==> config.mk <==
export PLATFORM = ihp-sg13g2
export DESIGN_NAME = exynos_sequencer
export DESIGN_NICKNAME = d
export VERILOG_FILES = /design/src/rtl/exynos_sequencer.sv
export SDC_FILE = /design/constraint.sdc
export NUM_CORES = 1
export LEC_CHECK = 0
export BUFFER_PORTS_ARGS = -buffer_cell sg13g2_buf_2
export CAP_MARGIN = 20
export CORE_MARGIN = 24
export CORE_UTILIZATION = 50
export DETAILED_ROUTE_END_ITERATION = 7
export GPL_TIMING_DRIVEN = 0
export PLACE_DENSITY_LB_ADDON = 0.2
export SYNTH_ARGS = -nofsm -noshare
export SYNTH_HDL_FRONTEND = slang
export SYNTH_SLANG_ARGS = --single-unit
==> constraint.sdc <==
create_clock -name sysclk -period 1.5 [get_ports sysclk]
set_clock_uncertainty 0.05 [all_clocks]
set_input_delay 0.3 -clock sysclk [delete_from_list [all_inputs] [get_ports sysclk]]
set_output_delay 0.3 -clock sysclk [all_outputs]
set_load 0.02 [all_outputs]
==> src/rtl/exynos_sequencer.sv <==
// Power-on/reset sequencer for the Exynos4412 CPU module, downstream of c66x_sequencer.
// Drives PMIC power-on, CPU/PMIC resets, bootmode strap window and USB hub reset.
module exynos_sequencer #(
  parameter int unsigned PWRON_CYCLES     = 16500,
  parameter int unsigned PMIC_WAIT_CYCLES = 110000,
  parameter int unsigned RESETOUT_TIMEOUT = 5500000,
  parameter int unsigned HUB_RESET_CYCLES = 55000,
  parameter int unsigned CNT_W            = 24
) (
  input  logic       sysclk,
  input  logic       reset_INV,
  input  logic       enable,
  input  logic       cpu_resetout,
  output logic       pmic_pwron,
  output logic       pmic_reset_INV,
  output logic       cpu_reset_INV,
  output logic       usbhub_reset_INV,
  output logic       bootmode_en,
  output logic       running,
  output logic       fault,
  output logic [2:0] state
);

  typedef enum logic [2:0] {
    StOff      = 3'd0,
    StPwron    = 3'd1,
    StPmicWait = 3'd2,
    StCpuWait  = 3'd3,
    StHubReset = 3'd4,
    StRunning  = 3'd5,
    StFault    = 3'd6
  } state_e;

  localparam logic [CNT_W-1:0] PwronLast    = CNT_W'(PWRON_CYCLES - 1);
  localparam logic [CNT_W-1:0] PmicWaitLast = CNT_W'(PMIC_WAIT_CYCLES - 1);
  localparam logic [CNT_W-1:0] TimeoutLast  = CNT_W'(RESETOUT_TIMEOUT - 1);
  localparam logic [CNT_W-1:0] HubLast      = CNT_W'(HUB_RESET_CYCLES - 1);

  state_e           state_q, state_d;
  logic [CNT_W-1:0] cnt_q, cnt_d, cnt_last;
  logic             timed, expired;
  logic             rso_meta_q, rso_s_q;
  // {pmic_pwron, pmic_reset_INV, cpu_reset_INV, usbhub_reset_INV, bootmode_en, running, fault}
  logic [6:0]       out_d, out_q;

  always_ff @(posedge sysclk or negedge reset_INV) begin
    if (!reset_INV) begin
      rso_meta_q <= 1'b0;
      rso_s_q    <= 1'b0;
    end else begin
      rso_meta_q <= cpu_resetout;
      rso_s_q    <= rso_meta_q;
    end
  end

  always_comb begin
    timed    = 1'b0;
    cnt_last = '0;
    case (state_q)
      StPwron:    begin timed = 1'b1; cnt_last = PwronLast;    end
      StPmicWait: begin timed = 1'b1; cnt_last = PmicWaitLast; end
      StCpuWait:  begin timed = 1'b1; cnt_last = TimeoutLast;  end
      StHubReset: begin timed = 1'b1; cnt_last = HubLast;      end
      default:    ;
    endcase
  end

  assign expired = timed && (cnt_q == cnt_last);

  always_comb begin
    state_d = state_q;
    if (!enable) begin
      state_d = StOff;
    end else begin
      case (state_q)
        StOff:      state_d = StPwron;
        StPwron:    if (expired) state_d = StPmicWait;
        StPmicWait: if (expired) state_d = StCpuWait;
        StCpuWait: begin
          // RESETOUT arriving on the timeout cycle still counts as a good boot
          if (rso_s_q)      state_d = StHubReset;
          else if (expired) state_d = StFault;
        end
        StHubReset: if (expired) state_d = StRunning;
        StRunning:  if (!rso_s_q) state_d = StCpuWait;
        StFault:    state_d = StFault;
        default:    state_d = StOff;
      endcase
    end
  end

  assign cnt_d = (state_d != state_q || !timed) ? '0 : cnt_q + CNT_W'(1);

  // Outputs are decoded from the next state so they move on the same edge as state.
  always_comb begin
    out_d = 7'b000_0000;
    case (state_d)
      StPwron:    out_d = 7'b110_0000;
      StPmicWait: out_d = 7'b010_0100;
      StCpuWait:  out_d = 7'b011_0100;
      StHubReset: out_d = 7'b011_0000;
      StRunning:  out_d = 7'b011_1010;
      StFault:    out_d = 7'b000_0001;
      default:    out_d = 7'b000_0000;
    endcase
  end

  always_ff @(posedge sysclk or negedge reset_INV) begin
    if (!reset_INV) begin
      state_q <= StOff;
      cnt_q   <= '0;
      out_q   <= '0;
    end else begin
      state_q <= state_d;
      cnt_q   <= cnt_d;
      out_q   <= out_d;
    end
  end

  assign {pmic_pwron, pmic_reset_INV, cpu_reset_INV, usbhub_reset_INV,
          bootmode_en, running, fault} = out_q;
  assign state = state_q;

endmodule
Word-level counts from Yosys, hierarchy flattened

Index checks and enable logic that the tools add are counted.

Add/subtract/negate cells: 1
Multipliers: 0
Div/mod/pow operators: 0
Magnitude comparators: 0
Equality and inequality tests: 14
Shifts and indexed selects: 0
Mux-type cells: 12
Bitwise operators: 0
Reduce and logical (&&, ||, !) cells: 5

Operator list:

| kind                                                                  | count |
|---|---|
| 23-bit case mux with 4 select lines                                   | 1 |
| 7-bit case mux with 6 select lines                                    | 1 |
| 24-bit by 1-bit adder with 24-bit output, second input constant       | 1 |
| 24-bit equality test                                                  | 1 |
| 24-bit 2-to-1 mux                                                     | 1 |
| 3-bit 2-to-1 mux                                                      | 7 |
| 3-bit case mux with 7 select lines                                    | 1 |
| 3-bit equality test, second input constant                            | 6 |
| 3-bit by 2-bit equality test with 1-bit output, second input constant | 4 |
| 3-bit by 1-bit equality test with 1-bit output, second input constant | 2 |
| 4-bit OR reduction                                                    | 1 |
| 3-bit logical NOT                                                     | 1 |
| 3-bit inequality test                                                 | 1 |
| 1-bit logical AND                                                     | 1 |
| 1-bit logical NOT                                                     | 1 |
| 1-bit logical OR                                                      | 1 |
| 1-bit 2-to-1 mux                                                      | 1 |

Bits in registers: 36
Latch bits: 0
RAM bits: 0
ROM bits: 0
Input bits: 4
Output and inout bits: 10
Word-level logic and storage cells: 37
Memories kept: 0

Depth between registers and ports, before layout

Gate-level depths: netlist of run 1.

Depth in word-level cells: 11
Gate-level depth with buffers: 8
Gate-level depth less buffers: 6

Worst setup path before layout of run 1

No wires, ideal clock.

Path type: register to register
Start: reg state_q[0], in the netlist state[0]
End: reg out_q[6]
Library setup time: 127 ps
Arrival time: 1257 ps
Required time: 1323 ps
Slack: 67 ps
Stages on the path, launching flop included: 9
Buffers on the path: 2
Period minus slack after synthesis: 1433 ps
Cells stage by stage: dfrbpq_1 buf_8 nand3b_1 mux2_1 nor4_2 nand3_1 nor2_2 buf_8 a21oi_2

Cells in the longest elaborated chain, start to end: 10
Elaborated cells between the ends (all ways): 27
Classes of those cells: eq/ne (13); mux (11); reduce/logical (3)

RTL lines:

| what                                                                             | line   | source |
|---|---|---|
| start, declared                                                                  | 39     | `state_e state_q, state_d;` |
| start signal, assigned                                                           | 110    | `state_q <= StOff;` |
| start signal, assigned                                                           | 114    | `state_q <= state_d;` |
| 3-bit equality test, or another cell as far along                                | 59, 75 |  |
| 23-bit case mux with 4 select lines / 4-bit OR reduction (equally long branches) | -      |  |
| 24-bit equality test / 1-bit 2-to-1 mux (equally long branches)                  | 68, 59 |  |
| 1-bit logical AND                                                                | 68     | `assign expired = timed && (cnt_q == cnt_last);` |
| 3-bit 2-to-1 mux                                                                 | 82     | `else if (expired) state_d = StFault;` |
| 3-bit 2-to-1 mux                                                                 | 81     | `if (rso_s_q) state_d = StHubReset;` |
| 3-bit case mux with 7 select lines (*)                                           | 75     | `case (state_q)` |
| 3-bit 2-to-1 mux (*)                                                             | 72     | `if (!enable) begin` |
| 3-bit equality test, or another cell as far along                                | 97     | `case (state_d)` |
| 7-bit case mux with 6 select lines (*)                                           | 97     |  |
| net out_d[6]                                                                     | 44     | `logic [6:0] out_d, out_q;` |
| end signal, assigned                                                             | 116    | `out_q <= out_d;` |
| end, declared                                                                    | 44     |  |

Mark *: on every way through the listed nets, which the timed path passes. The rest lies on a longest branch.

Worst setup path after layout of run 1

Start: reg state_q[2], in the netlist state[2]
End: reg out_q[5]

Same word-level chain as after synthesis.

==> flow_metrics.py, run 1 <==
metrics = {
    "global_routing": {
        "overflow": 0,
        "grt_max_degree": 9,
        "first_global_vias": 1783,
        "antenna_found_initial": 0,
        "grt_use_total_pct": 5.58,
        "grt_pass1_wl_um": 11200,
    },
    "setup_path": {
        "worstSetupEndpoint": "out_q[5]$_DFF_PN0_",
        "cp-end-kind": "flop",
        "cp_cell_sequence": "buf_8 -> buf_4 -> nand2b_2 -> o21ai_1 -> mux2_1 -> and3_2 -> nand4_1 -> a21o_1",
        "startpoint_type": "flop",
        "critPathSlowestCell": "dfrbpq_2",
        "cp_top_family": "simple AND/OR/NAND/NOR gates",
        "path_depth": 8,
        "timing.rr.end": "out_q[5]$_DFF_PN0_",
        "crit_type": "flop to flop",
        "r2r_cells": 8,
        "worstReg2RegStart": "state[2]$_DFF_PN0_",
        "critPathBufInv": 2,
        "cp_max_fo": 8,
        "cp.required_ps": 1560,
        "startpoint": "state[2]$_DFF_PN0_",
        "crit_path_max_incr_delay_ps": 220,
        "critPathArrivalTime_ps": 1580,
        "reg2reg_slack_ps": -20,
    },
    "floorplanning": {
        "dieArea_mm2": 0.0178,
        "core-area_mm2": 0.00674,
        "boundaryPins": 14,
        "rows": 21,
        "fp.dieH_um": 133,
        "initial_core_util_pct": 53.9,
        "die_x_um": 133,
        "tap_cells": 0,
    },
    "sta": {
        "fin_crit_sh_pct": 101,
        "rsz0062_at_grt": "true",
        "slew_violations": 0,
        "timing.final.hold_violations": 0,
        "fmax_mhz": 659,
        "fin_setup_tns_ps": -18.1,
        "drv_fanout": 0,
        "hold_slack_ps": 114,
        "worst_slew_margin_rel_pct": 89.7,
        "tightest_slew_ps": 259,
        "setup_viol": 1,
        "fin_ws_ps": -18.1,
        "finalWorstPathRequiredPeriod_ps": 1520,
    },
    "clock_tree": {
        "cts.sinks": 35,
        "cts-buffers-inserted": 9,
        "cts_root_buffer": "buf_4",
        "path_clk_slew_ps": 40,
        "h-tree-depth": 3,
        "tritoncts": "done",
        "clk_latency_ps": 220,
        "clock_path_buffers": 2,
    },
    "detailed_routing": {
        "wl_metal4_um": 387,
        "drt_iter0_markers": 123,
        "wl_metal3_um": 3110,
        "drc": 0,
        "vias_per_cell": 6.36,
        "drtAntennaViolNets": 0,
        "routed_wl_um": 7180,
        "top_layer": "Metal5",
        "vias": 1763,
        "firstDrtPassIters": 4,
        "wl_per_cell_um": 25.9,
        "drt-metal2-wl_um": 3670,
    },
    "power": {
        "p_switching_w": 0.000271,
        "ir_drop_mv": 2.72,
        "p_comb_share_pct": 4.8,
        "intPower_w": 0.00153,
        "swShare_pct": 15.1,
        "seqPwrFrac_pct": 70.5,
        "p_leak_nw": 167,
        "power_density_mw_per_mm2": 390,
        "p_clk_share_pct": 24.7,
    },
    "worst_hold_path": {
        "hold_path.class": "primary input to flop",
    },
    "place": {
        "dp_slack_ps": -508,
        "port_buffers": 13,
        "hpwl_um": 4850,
        "gp_congestion": 0.492,
        "placed_area_mm2": 0.00386,
    },
    "outcome": {
        "status": "complete, but fails checks",
        "violations": "negative setup slack",
    },
    "synth": {
        "syn_nets": 219,
        "yosys_most_used_dff": "dfrbpq_1",
        "yosysSeqAreaShare_pct": 47.2,
        "netlist_area_mm2": 0.00364,
        "netlist.area_leader.share_pct": 47.2,
        "synth.most_common_cell": "dfrbpq_1",
        "yosysWarnings": 1,
        "synth_cell_types": 33,
        "yosys-top-cells-count": "35 x dfrbpq_1, 29 x nor3_1, 15 x nand2_1",
        "synth_area_leaders": "dfrbpq_1 47%, nor3_1 7.2%, xor2_1 5.2%",
        "synth_area_per_cell_um2": 16.9,
        "syn_inst": 215,
        "yosysTopAreaCell": "dfrbpq_1",
        "synth_seq_cells": 35,
    },
    "finish": {
        "post-route-util_pct": 68.4,
        "fill_cells": 313,
        "nNetsFinal": 278,
        "area_growth_pct": 26.8,
        "fin_area_mm2": 0.00461,
        "regArea_mm2": 0.00172,
        "antennaDiodeCount": 0,
        "drive_above_1_share_pct": 27.8,
        "multiInputGateArea_mm2": 0.00190,
    },
    "flow_run": {
        "drv_cap": 0,
    },
}
[registers in the layout, indices dropped and copies added, names as in the netlist]
signal and count:
cnt_q 24, rso_meta_q 1, rso_s_q 1, state 3, out_q 6
[power by group through the flow]
stage	registers [W]	logic [W]	clock network, W
after floorplan	0.00129	0.0000328	0
after detailed placement	0.00128	0.0000683	0
after global placement	0.00128	0.0000606	0
after global routing	0.00127	0.0000934	0.000517
after CTS	0.00127	0.0000743	0.000466
final	0.00127	0.0000862	0.000445
[cell usage in the layout, fill, tap and decap left out, drive strengths merged, types with 3 or more instances in the layout]
cell type | netlist | routed
buf | 12 | 69
dfrbpq | 35 | 35
nor3 | 30 | 30
nand2 | 15 | 15
xor2 | 13 | 13
nand3 | 12 | 12
nor2 | 12 | 12
inv | 6 | 11
nand4 | 11 | 11
xnor2 | 10 | 10
o21ai | 7 | 7
a21oi | 7 | 7
nand2b | 6 | 6
nor4 | 6 | 6
and4 | 5 | 5
and3 | 5 | 5
mux2 | 4 | 4
and2 | 3 | 3
or2 | 3 | 3
or3 | 3 | 3
nand3b | 3 | 3
[metal layers]
metal	up-vias	global-route usage (%)
Metal2	784	13.8
Metal1	917	-
Metal3	60	9.00
Metal5	-	0
Metal4	2	0.130
[area by class of cell]
cell class / instances / area share, %
multi-input cells: 162 / 41.2
flip-flops and latches: 35 / 37.3
repair buffers: 49 / 12.9
plain buffers: 11 / 4.48
clock buffers: 9 / 2.83
inverters: 6 / 0.708
clock inverters: 5 / 0.590
[stage by stage]
step                total power (W)  std cells
floorplan                   0.00132        215
global placement            0.00134        228
detailed placement          0.00135        243
CTS                         0.00181        268
global route                0.00188        277
finish                      0.00180        277
[repair_timing]
| item | in CTS | in global routing |
|---|---|---|
| setup buffers | 12 | 11 |
| endpoints found under the setup margin | 33 | 28 |
| hold buffers | 0 | 0 |
| resized for setup | 24 | 35 |
| pin swaps | 11 | 33 |
[kinds of logic after synthesis]
| group | synth area share (%) |
|---|---|
| AND/OR/NAND/NOR | 31.1 |
| XOR/XNOR | 9.18 |
| buffers and inverters | 5.19 |
| multiplexers | 2.00 |
| flip-flops | 47.2 |
| AO/OA/AOI/OAI | 5.34 |
[how the worst min path moves through the flow]
stage                    startpoint              endpoint  slack [ps]  cells past startpoint
2_1_floorplan  rso_meta_q$_DFF_PN0_     rso_s_q$_DFF_PN0_         130                      0
3_3_place_gp   rso_meta_q$_DFF_PN0_     rso_s_q$_DFF_PN0_         130                      0
3_5_place_dp   rso_meta_q$_DFF_PN0_     rso_s_q$_DFF_PN0_         140                      0
4_1_cts                cpu_resetout  rso_meta_q$_DFF_PN0_         100                      1
5_1_grt                cpu_resetout  rso_meta_q$_DFF_PN0_          80                      1
6_report               cpu_resetout  rso_meta_q$_DFF_PN0_         110                      1
(Power assumes the default switching activity.)
==> run 2: changes to the inputs <==
==> constraint.sdc (replaced) <==
create_clock -name sysclk -period 1.5 [get_ports sysclk]
set_clock_uncertainty 0.05 [all_clocks]
set_input_delay 0.3 -clock sysclk [delete_from_list [all_inputs] [get_ports sysclk]]
set_output_delay 0.3 -clock sysclk [all_outputs]
set_load 0.05 [all_outputs]
==> flow_metrics.py, run 2 (synthesis gave the netlist of run 1 again) <==
metrics = {
    "floorplanning": {
        "core-area_mm2": 0.00674,
        "initial_core_util_pct": 53.9,
        "tap_cells": 0,
        "die_x_um": 133,
        "fp.dieH_um": 133,
        "boundaryPins": 14,
        "rows": 21,
        "dieArea_mm2": 0.0178,
    },
    "sta": {
        "tightest_slew_ps": 240,
        "worst_slew_margin_rel_pct": 90.4,
        "timing.final.hold_violations": 0,
        "setup_viol": 2,
        "drv_fanout": 0,
        "fmax_mhz": 665,
        "slew_violations": 0,
        "fin_ws_ps": -4.31,
        "finalWorstPathRequiredPeriod_ps": 1500,
        "rsz0062_at_grt": "true",
        "fin_crit_sh_pct": 100,
    },
    "place": {
        "gp_congestion": 0.492,
        "hpwl_um": 4910,
        "numPlacedInstances": 243,
        "dp_slack_ps": -451,
        "port_buffers": 13,
    },
    "flow_run": {
        "drv_cap": 0,
    },
    "setup_path": {
        "startpoint": "state[0]$_DFF_PN0_",
        "startpoint_type": "flop",
        "worstReg2RegStart": "state[0]$_DFF_PN0_",
        "cp_max_fo": 4,
        "cp.required_ps": 1570,
        "timing.rr.end": "out_q[5]$_DFF_PN0_",
        "cp-end-kind": "flop",
        "reg2reg_slack_ps": -4,
        "worstSetupEndpoint": "out_q[5]$_DFF_PN0_",
        "crit_type": "flop to flop",
        "critPathArrivalTime_ps": 1570,
        "r2r_cells": 8,
    },
    "power": {
        "power_density_mw_per_mm2": 403,
        "totalPowerFinal_w": 0.00181,
        "p_leak_nw": 173,
        "ir_drop_mv": 5.06,
    },
    "clock_tree": {
        "h-tree-depth": 3,
        "clock_path_buffers": 2,
        "clk_latency_ps": 230,
        "tritoncts": "done",
        "cts.sinks": 35,
        "path_clk_slew_ps": 40,
        "cts_root_buffer": "buf_4",
        "cts-buffers-inserted": 9,
    },
    "finish": {
        "layout_commonest_cell": "dfrbpq_1",
        "regMostFlops": "cnt_q",
        "finalNonFillerCells": 274,
        "nNetsFinal": 275,
        "largest_reg_flops": 24,
        "mostFrequentLayoutCells": "32 x dfrbpq_1, 23 x buf_2, 20 x buf_1",
        "drive_above_1_share_pct": 28.1,
        "antennaDiodeCount": 0,
        "fill_cells": 310,
        "area_growth_pct": 23.6,
        "post-route-util_pct": 66.6,
    },
    "detailed_routing": {
        "drt_iter0_markers": 107,
        "firstDrtPassIters": 4,
        "wl_metal4_um": 269,
        "drc": 0,
        "routed_wl_um": 6940,
        "vias": 1791,
        "vias_per_cell": 6.54,
        "drt-metal2-wl_um": 3600,
        "drtAntennaViolNets": 0,
        "wl_per_cell_um": 25.3,
        "wl_metal3_um": 3060,
    },
    "worst_hold_path": {
        "whs_path_depth": 1,
        "hold_path.class": "primary input to flop",
    },
    "global_routing": {
        "grt_max_degree": 9,
        "grt_use_total_pct": 5.65,
        "grt_pass1_wl_um": 11000,
        "first_global_vias": 1796,
        "antenna_found_initial": 0,
        "overflow": 0,
    },
    "outcome": {
        "status": "complete, but fails checks",
        "violations": "negative setup slack",
    },
}
run 2: cell count changes in the layout (fill, tap and decap cells not counted), sizes merged:
| cell | change |
|---|---|
| buf | -3 |
run 2: how the worst min path moves through the flow:
| stage | start | endpoint |
|---|---|---|
| after floorplan | rso_meta_q$_DFF_PN0_ | rso_s_q$_DFF_PN0_ |
| after global routing | cpu_resetout | rso_meta_q$_DFF_PN0_ |
| final | cpu_resetout | rso_meta_q$_DFF_PN0_ |
| after CTS | cpu_resetout | rso_meta_q$_DFF_PN0_ |
| after detailed placement | rso_meta_q$_DFF_PN0_ | rso_s_q$_DFF_PN0_ |
| after global placement | rso_meta_q$_DFF_PN0_ | rso_s_q$_DFF_PN0_ |
run 2: layout make-up:
class,count,area [µm²],area share (%)
Clock buffer,9,131,2.91
Multi-Input combinational cell,162,1870,41.6
Sequential cell,35,1720,38.3
Inverter,6,32.7,0.727
Buffer,12,172,3.84
Clock inverter,5,27.2,0.606
Timing Repair Buffer,45,541,12.0
run 2: worst max-delay path, cell delays in order, from the launching register on:
cell and delay (ps):
dfrbpq_2 210, buf_8 90, buf_16 60, nand3b_1 90, mux2_1 160, nor4_2 190
and3_2 200, nand4_1 190, a21o_1 150
run 2: power breakdown:
group,internal (W),switching (W)
clock,0.000229,0.000221
combinational,0.0000355,0.0000538
sequential,0.00126,0.00000492
total,0.00153,0.000279
run 2: routing by layer:
layer	up-vias	part of all wire, %	global-route usage [%]
Metal1	913	-	-
Metal2	825	52	13.9
Metal3	51	44	9.02
Metal4	2	3.9	0.208
Metal5	-	0.043	0
run 2: metrics by stage:
stage | TNS, ps | instance area [µm²] | hold slack, ps
floorplan | 0 | 3640 | 134
global placement | -1650 | 3760 | 135
detailed placement | -9670 | 3870 | 137
CTS | 0 | 4200 | 93.2
global route | -1990 | 4490 | 73.3
finish | -4.61 | 4490 | 102
run 2: what timing repair did:
action,CTS,global route
endpoints found under the hold margin,0,0
gates resized for setup,24,26
endpoints found under the setup margin,33,33
pin swaps,9,19
hold buffers,0,0
setup buffers,10,8
